File: config.mk
export PLATFORM = ihp-sg13g2
export DESIGN_NAME = driver_serializer
export DESIGN_NICKNAME = d
export VERILOG_FILES = /design/src/rtl/driver_pkg.sv /design/src/rtl/gs_lane.sv /design/src/rtl/driver_serializer.sv
export SDC_FILE = /design/constraint.sdc
export NUM_CORES = 2
export LEC_CHECK = 0
export CAP_MARGIN = 10
export CORE_AREA = 35 35 487 535
export CTS_CLUSTER_DIAMETER = 150
export DETAILED_ROUTE_END_ITERATION = 10
export DIE_AREA = 0 0 522 570
export DONT_BUFFER_PORTS = 1
export PLACE_DENSITY_LB_ADDON = 0.05
export SYNTH_ARGS = -nofsm -noshare
export SYNTH_HDL_FRONTEND = slang
export SYNTH_SLANG_ARGS = --single-unit
File: constraint.sdc
create_clock -name clk -period 31.7 [get_ports clk]
set_clock_uncertainty 0.1 [all_clocks]
set_input_delay 6.34 -clock clk [delete_from_list [all_inputs] [get_ports clk]]
set_output_delay 6.34 -clock clk [all_outputs]
set_load 0.1 [all_outputs]
File: src/rtl/driver_pkg.sv
// driver_pkg: shared constants, FSM state type and the
// RGB888 -> 48-bit grayscale expansion for the driver serializer.
package driver_pkg;

    localparam int NB_DRIVERS    = 16;
    localparam int PIXEL_W       = 24;
    localparam int GS_W          = 48;
    localparam int WORDS_PER_SEQ = 16;

    localparam int BIT_W  = 6;
    localparam int WORD_W = 4;

    localparam logic [BIT_W-1:0]  LAST_BIT   = BIT_W'(GS_W - 1);
    localparam logic [WORD_W-1:0] LAST_WORD  = WORD_W'(WORDS_PER_SEQ - 1);
    // lat spans one SCLK edge (WRTGS) or three edges (LATGS)
    localparam logic [BIT_W-1:0]  WRTGS_BITS = BIT_W'(1);
    localparam logic [BIT_W-1:0]  LATGS_BITS = BIT_W'(3);

    typedef enum logic [1:0] {
        IDLE  = 2'd0,
        LOAD  = 2'd1,
        SHIFT = 2'd2,
        NEXT  = 2'd3
    } ser_state_t;

    // Each 8-bit channel is replicated to 16 bits: {R16, G16, B16}
    function automatic logic [GS_W-1:0] gs_expand(
        input logic [PIXEL_W-1:0] rgb
    );
        return {rgb[23:16], rgb[23:16],
                rgb[15:8],  rgb[15:8],
                rgb[7:0],   rgb[7:0]};
    endfunction

endpackage

File: src/rtl/gs_lane.sv
// gs_lane: one driver lane, a 48-bit MSB-first shift register.
// sin is the register MSB, so it is a registered output.
module gs_lane
    import driver_pkg::*;
(
    input  logic            clk,
    input  logic            rst,
    input  logic            clr,
    input  logic            load,
    input  logic            shift,
    input  logic [GS_W-1:0] gs,
    output logic            sin
);

    logic [GS_W-1:0] shreg;

    // Clear wins over load, load over shift; zeros fill from the LSB
    always_ff @(posedge clk or posedge rst) begin
        if (rst) begin
            shreg <= '0;
        end else if (clr) begin
            shreg <= '0;
        end else if (load) begin
            shreg <= gs;
        end else if (shift) begin
            shreg <= {shreg[GS_W-2:0], 1'b0};
        end
    end

    assign sin = shreg[GS_W-1];

endmodule

File: src/rtl/driver_serializer.sv
// driver_serializer: latches a 16-lane column word, shifts it out
// on parallel SIN lanes with SCLK/LAT, and pulses EOC per word.
module driver_serializer
    import driver_pkg::*;
(
    input  logic                          clk,
    input  logic                          rst,
    input  logic                          clk_enable,
    input  logic                          SOF,
    input  logic                          driver_SOF,
    input  logic [NB_DRIVERS*PIXEL_W-1:0] data_in,
    output logic                          EOC,
    output logic                          sclk,
    output logic [NB_DRIVERS-1:0]         sin,
    output logic                          lat,
    output logic                          busy
);

    ser_state_t        state, state_n;
    logic [BIT_W-1:0]  bit_cnt, bit_n;
    logic [WORD_W-1:0] word_cnt, word_n;
    logic              phase, phase_n;

    logic              eoc_n, sclk_n, lat_n, busy_n;
    logic [BIT_W-1:0]  lat_lim;
    logic              lane_load, lane_shift;

    // Next state and counters; SOF overrides everything, even when disabled
    always_comb begin
        state_n = state;
        bit_n   = bit_cnt;
        word_n  = word_cnt;
        phase_n = phase;
        if (SOF) begin
            state_n = IDLE;
            bit_n   = '0;
            word_n  = '0;
            phase_n = 1'b0;
        end else if (clk_enable) begin
            unique case (state)
                IDLE: begin
                    if (driver_SOF) begin
                        state_n = LOAD;
                        word_n  = '0;
                    end
                end
                LOAD: begin
                    state_n = SHIFT;
                    bit_n   = '0;
                    phase_n = 1'b0;
                end
                SHIFT: begin
                    if (!phase) begin
                        phase_n = 1'b1;
                    end else begin
                        phase_n = 1'b0;
                        if (bit_cnt == LAST_BIT) begin
                            state_n = NEXT;
                        end else begin
                            bit_n = bit_cnt + 1'b1;
                        end
                    end
                end
                NEXT: begin
                    if (word_cnt == LAST_WORD) begin
                        state_n = IDLE;
                        word_n  = '0;
                    end else begin
                        state_n = LOAD;
                        word_n  = word_cnt + 1'b1;
                    end
                end
            endcase
        end
    end

    // Outputs follow the upcoming state so they line up with it cycle-for-cycle
    always_comb begin
        lat_lim = (word_n == LAST_WORD) ? LATGS_BITS : WRTGS_BITS;
        eoc_n   = (state_n == NEXT);
        sclk_n  = (state_n == SHIFT) && phase_n;
        lat_n   = (state_n == SHIFT) && (bit_n < lat_lim);
        busy_n  = (state_n != IDLE);
    end

    // State and counter registers
    always_ff @(posedge clk or posedge rst) begin
        if (rst) begin
            state    <= IDLE;
            bit_cnt  <= '0;
            word_cnt <= '0;
            phase    <= 1'b0;
        end else begin
            state    <= state_n;
            bit_cnt  <= bit_n;
            word_cnt <= word_n;
            phase    <= phase_n;
        end
    end

    // Registered control outputs; they hold whenever the state holds
    always_ff @(posedge clk or posedge rst) begin
        if (rst) begin
            EOC  <= 1'b0;
            sclk <= 1'b0;
            lat  <= 1'b0;
            busy <= 1'b0;
        end else begin
            EOC  <= eoc_n;
            sclk <= sclk_n;
            lat  <= lat_n;
            busy <= busy_n;
        end
    end

    // Lanes capture in LOAD and shift at the end of each SCLK-high cycle
    assign lane_load  = clk_enable && !SOF && (state == LOAD);
    assign lane_shift = clk_enable && !SOF && (state == SHIFT) && phase;

    for (genvar d = 0; d < NB_DRIVERS; d++) begin : g_lane
        logic [GS_W-1:0] gs;
        assign gs = gs_expand(data_in[PIXEL_W*d +: PIXEL_W]);

        gs_lane u_lane (
            .clk   (clk),
            .rst   (rst),
            .clr   (SOF),
            .load  (lane_load),
            .shift (lane_shift),
            .gs    (gs),
            .sin   (sin[d])
        );
    end

endmodule
Yosys cells after proc, flatten, opt, wreduce, memory -nomap -nowiden --
Index checks and enable logic that the tools add are counted.
Word-level totals: word-level logic and storage cells 115, input bits 389, output and inout bits 20, flip-flop bits (word level) 785
Operators by class: order comparisons 1, $add $sub $neg 2, equality and inequality tests 8, muxes and demuxes 70, reductions and logical operators 10
Operators by type and width (number):
- 48-bit two-way mux | 48
- 6-bit two-way mux | 4
- 4-bit two-way mux | 4
- 2-bit two-way mux | 6
- 6-bit one-hot mux with 2 select lines | 1
- 2-bit equality test (second input constant) | 4
- 4-bit equality test (second input constant) | 2
- 2-bit one-hot mux with 4 select lines | 1
- 4-bit one-hot mux with 2 select lines | 1
- 6-bit by 1-bit adder with 6-bit output (second input constant) | 1
- 6-bit equality test (second input constant) | 1
- 1-bit logical AND | 6
- 6-bit by 2-bit less-than comparator with 1-bit output | 1
- 4-bit by 1-bit adder with 4-bit output (second input constant) | 1
- 1-bit two-way mux | 4
- 3-bit nonzero test | 1
- 2-bit by 1-bit equality test with 1-bit output (second input constant) | 1
- 2-bit logical NOT | 1
- 1-bit one-hot mux with 2 select lines | 1
- 2-bit nonzero test | 1
- 1-bit logical NOT | 1

Logic depth before layout (Yosys ltp) --
depth after elaboration 9, mapped depth 11, gate-level depth less buffers 7

Cells and area by module --
Synthesis repeated with hierarchy kept, for this count alone.
Unflattened totals: cell total of the unflattened synthesis 4323, area, all modules 78201.8 um2
By module, submodules not included:
- gs_lane | cells an instance 262, area each 4760.9 um2, instances 16, sequential area each 2351.5 um2
- driver_serializer | cells an instance 131, area each 2026.6 um2, instances 1, sequential area each 832.8 um2

Least setup slack after synthesis --
Ideal clock, no wire load.
path kind input to register, start input clk_enable, end register g_lane[10].u_lane.shreg[10], setup slack 24.314 ns, stages on the path 11, buffers on the path 6, library setup time 0.122 ns, data required time 31.478 ns, data arrival time 7.164 ns, path through buf_8 inv_2 nor4_2 buf_4 nor2_2 buf_4 buf_16 buf_16 buf_8 a22oi_1 o21ai_1
Between the ends: word-level cells in the longest chain between the ends 4, elaborated cells on any way between the ends 7, those cells by class mux: 2; reduce/logical: 5
Ends and longest elaborated chain:
- from (decl) | RTL line driver_serializer.sv:8 | input logic clk_enable,
- 1-bit logical AND (*) | RTL line driver_serializer.sv:117, driver_serializer.sv:118
- 1-bit logical AND, on equally long branches | RTL line driver_serializer.sv:117, driver_serializer.sv:118
- 48-bit two-way mux / 1-bit logical AND (equally long branches) | RTL line gs_lane.sv:23, driver_serializer.sv:118
- 48-bit two-way mux / 3-bit nonzero test (equally long branches)
- to (signal assigned) | RTL line gs_lane.sv:24 | shreg <= gs;
- to (signal assigned) | RTL line gs_lane.sv:26 | shreg <= {shreg[GS_W-2:0], 1'b0};
- to (decl) | RTL line gs_lane.sv:15 | logic [GS_W-1:0] shreg;
Every way passes the cells marked *; elsewhere a longest branch is shown, timed or not. A chain may end at the register's enable or synchronous reset.

Worst setup path in the final report --
start input clk_enable, end register g_lane[10].u_lane.shreg[22]
The elaborated chain is that of the path after synthesis.

==> run summary <==
Initial Util: 29.9%
GRT Metal4 Usage: 0.00273%
most used routing layer in global routing: Metal2
grt Metal2 use: 15.0%
initial antenna violation count: 0
CTS Hold Bufs: 0
wire per inst: 40.1 um
H-tree depth: 4
Hold Path End: g_lane[5].u_lane.shreg[22]
Mapped Area: 66900 sq um
n_diodes: 0
leading area contributor after synthesis: dfrbpq_1
WHS Path Cells: 2
Rel. slew slack: 79.2%
pin count of the biggest net entering global routing: 19
Synth Warn #: 1
WL final: 158000 um
clock slew at reported path FFs: 0.03 ns
CP startpoint kind: primary input
Max Clk Rate: 115 MHz
critical path data required time: 31.84 ns
Die X: 522 um
n_taps: 0
RSZ-0062 raised after global routing: no
syn nets: 3945
clock latency on the worst-skew pair: 0.38 ns
Top-Level Pins: 409
Worst EP arrival: 8.88 ns
Post-synth top cells: 785 x dfrbpq_1, 777 x a22oi_1, 759 x nand2_1
worst path cell trace: a21oi_1 -> buf_1 -> buf_1 -> buf_1 -> buf_1 -> buf_1 -> buf_1 -> buf_1 -> buf_1 -> buf_1 -> buf_1 -> buf_1 -> buf_1 -> nand2_1 -> o21ai_1
slowest library cell on the worst path: buf_1
max incr delay on CP: 0.23 ns
DRT antenna net count: 0
aggregate global routing overflow: 0
Post-CTS Setup Bufs: 0
fraction of power consumed by sequential logic: 58.4%
Max Cap Viol: 0
final critical-path share of the clock period: 27.5%
hold_sp: g_lane[5].u_lane.shreg[22]
R2R cell count: 18
post-DR vias/cell: 7.15
top-count cell post-synth: dfrbpq_1
combinational cell fraction of total power: 4.4%
CTS tree: built
Crit Path Max Fanout: 13
Cells after Synth: 3556
#FFs+latches synth: 785
failing checks: fanout limit
CP most frequent cell: buf_1
First DRT Iteration DRCs: 1299
PD cells: 34.7 nW/um^2
post-DP HPWL: 127000 um
clk buf depth: 3
gpl congestion: 0.523
Sw Share: 16.8%
# nets final: 4316
crit path kind: in2reg
first-pass GRT wire length: 230000 um
Least-Margin Pin Slew: 0.522 ns
Primary FF master, synth: dfrbpq_1
r2r startpoint: state[1]
NetSw: 0.411 mW
Final Hold Vio Count: 0
Mean Syn Cell Area: 18.8 sq um
Syn-to-layout area delta: 5.67%
share of cells above drive strength 1: 3.58%
Finished Layout Cells: 3941
Area contributors post-synth: dfrbpq_1 58%, a22oi_1 13%, o21ai_1 10%
post-synthesis sequential area ratio: 57.5%
Clock Tree Root: buf_16
worst vdd ir: 0.549 mV
reg2reg end: g_lane[10].u_lane.shreg[22]
setup_tns: 0 ns
placed cell count: 3809
standard-cell row count: 131
TritonCTS buffer count: 116
DR pass1 iterations: 5
FILL cells: 14508
DRC Markers: 0
CTS Sinks: 785
Hold Crit Class: reg2reg
GRT Total Usage: 6.68%
top cell type's share of synthesized area: 57.5%
number of global-route vias before repair: 29549
internal power: 2.03 mW
Leak: 9920 nW
Die H: 570 um
post-synth cell types: 36
Metal3 usage: 12.0%
Post-CTS Resized: 0
Worst Setup End Kind: register
Reg2Reg Setup Slack: 28.42 ns
DIE AREA: 298000 sq um
total core area: 224000 sq um
Max Slew Vio Count: 0
DR vias: 28189
port bufs: 0
Clock power frac: 37.2%
status: complete, but fails checks
minimum clock period: 8.73 ns
max-fanout violation count: 1
setup violators final: 0
[state kept, by name, indices dropped and copies added (netlist names)]
signal,cells
g_lane.u_lane.shreg,768
bit_cnt,6
word_cnt,4
state,2
EOC,1
busy,1
lat,1
phase,1
sclk,1
[through the flow]
step	instance area [sq um]	hold WS (ns)	power, mW	util [%]	setup WS (ns)
6_report	70700	0.180	2.45	31.6	22.97
5_1_grt	70700	0.193	2.51	31.6	22.74
4_1_cts	70700	0.184	2.46	31.6	23.02
3_5_place_dp	64800	0.177	1.55	29.0	22.52
3_3_place_gp	64800	0.172	1.55	29.0	22.57
2_1_floorplan	66900	0.160	1.60	-	11.90
[area by class of cell]
| cell class | instances | area [sq um] | area share, % |
|---|---|---|---|
| Inverter | 25 | 151 | 0.213 |
| Clock inverter | 3 | 23.6 | 0.0334 |
| Sequential cell | 785 | 38500 | 54.4 |
| Multi-Input combinational cell | 2367 | 21600 | 30.6 |
| Clock buffer | 129 | 5850 | 8.28 |
| Timing Repair Buffer | 632 | 4590 | 6.49 |
[layer usage]
layer,part of all wire [%],wire length (um),up-vias
Metal5,0.0057,9,-
Metal4,1.4,2240,4
Metal3,49,77700,367
Metal2,49,78100,13517
Metal1,-,-,14301
[power by group through the flow]
stage | Clock, mW | Sequential, mW | Combinational, mW
2_1_floorplan | 0 | 1.49 | 0.111
6_report | 0.912 | 1.43 | 0.107
5_1_grt | 0.956 | 1.44 | 0.121
4_1_cts | 0.920 | 1.43 | 0.108
3_5_place_dp | 0 | 1.44 | 0.107
3_3_place_gp | 0 | 1.44 | 0.106
[how the worst max path moves through the flow]
stage / end / depth (start not counted) / start
6_report: g_lane[10].u_lane.shreg[22] / 15 / clk_enable
5_1_grt: g_lane[10].u_lane.shreg[24] / 15 / SOF
4_1_cts: g_lane[10].u_lane.shreg[16] / 15 / SOF
3_5_place_dp: g_lane[10].u_lane.shreg[23] / 15 / SOF
3_3_place_gp: g_lane[10].u_lane.shreg[16] / 15 / SOF
2_1_floorplan: EOC / 1 / rst
[worst max-delay path: cells and delay by family]
family,cells,cell delay [ns]
compound gates,2,0.13
buf+inv,12,2.32
simple gates,1,0.09
[kinds of logic (layout without fill, tap and decap cells)]
kind of cell,after synthesis,in the layout,synth area share (%)
buffers and inverters,404,789,10.2
multiplexers,1,1,0.0271
XOR/XNOR,5,5,0.109
AND/OR/NAND/NOR,816,816,9.13
flip-flops,785,785,57.5
AO/OA/AOI/OAI,1545,1545,23.0
[placed cells by master (no fill, tap or decap), drive strengths merged, types with 5 or more instances in the layout]
master,count
buf,761
and2,7
nor2,11
nor2b,6
nand2,761
a22oi,777
nor4,6
dfrbpq,785
nand3,5
a21oi,9
inv,28
o21ai,756
No activity file was read; power rests on OpenSTA's default activity.
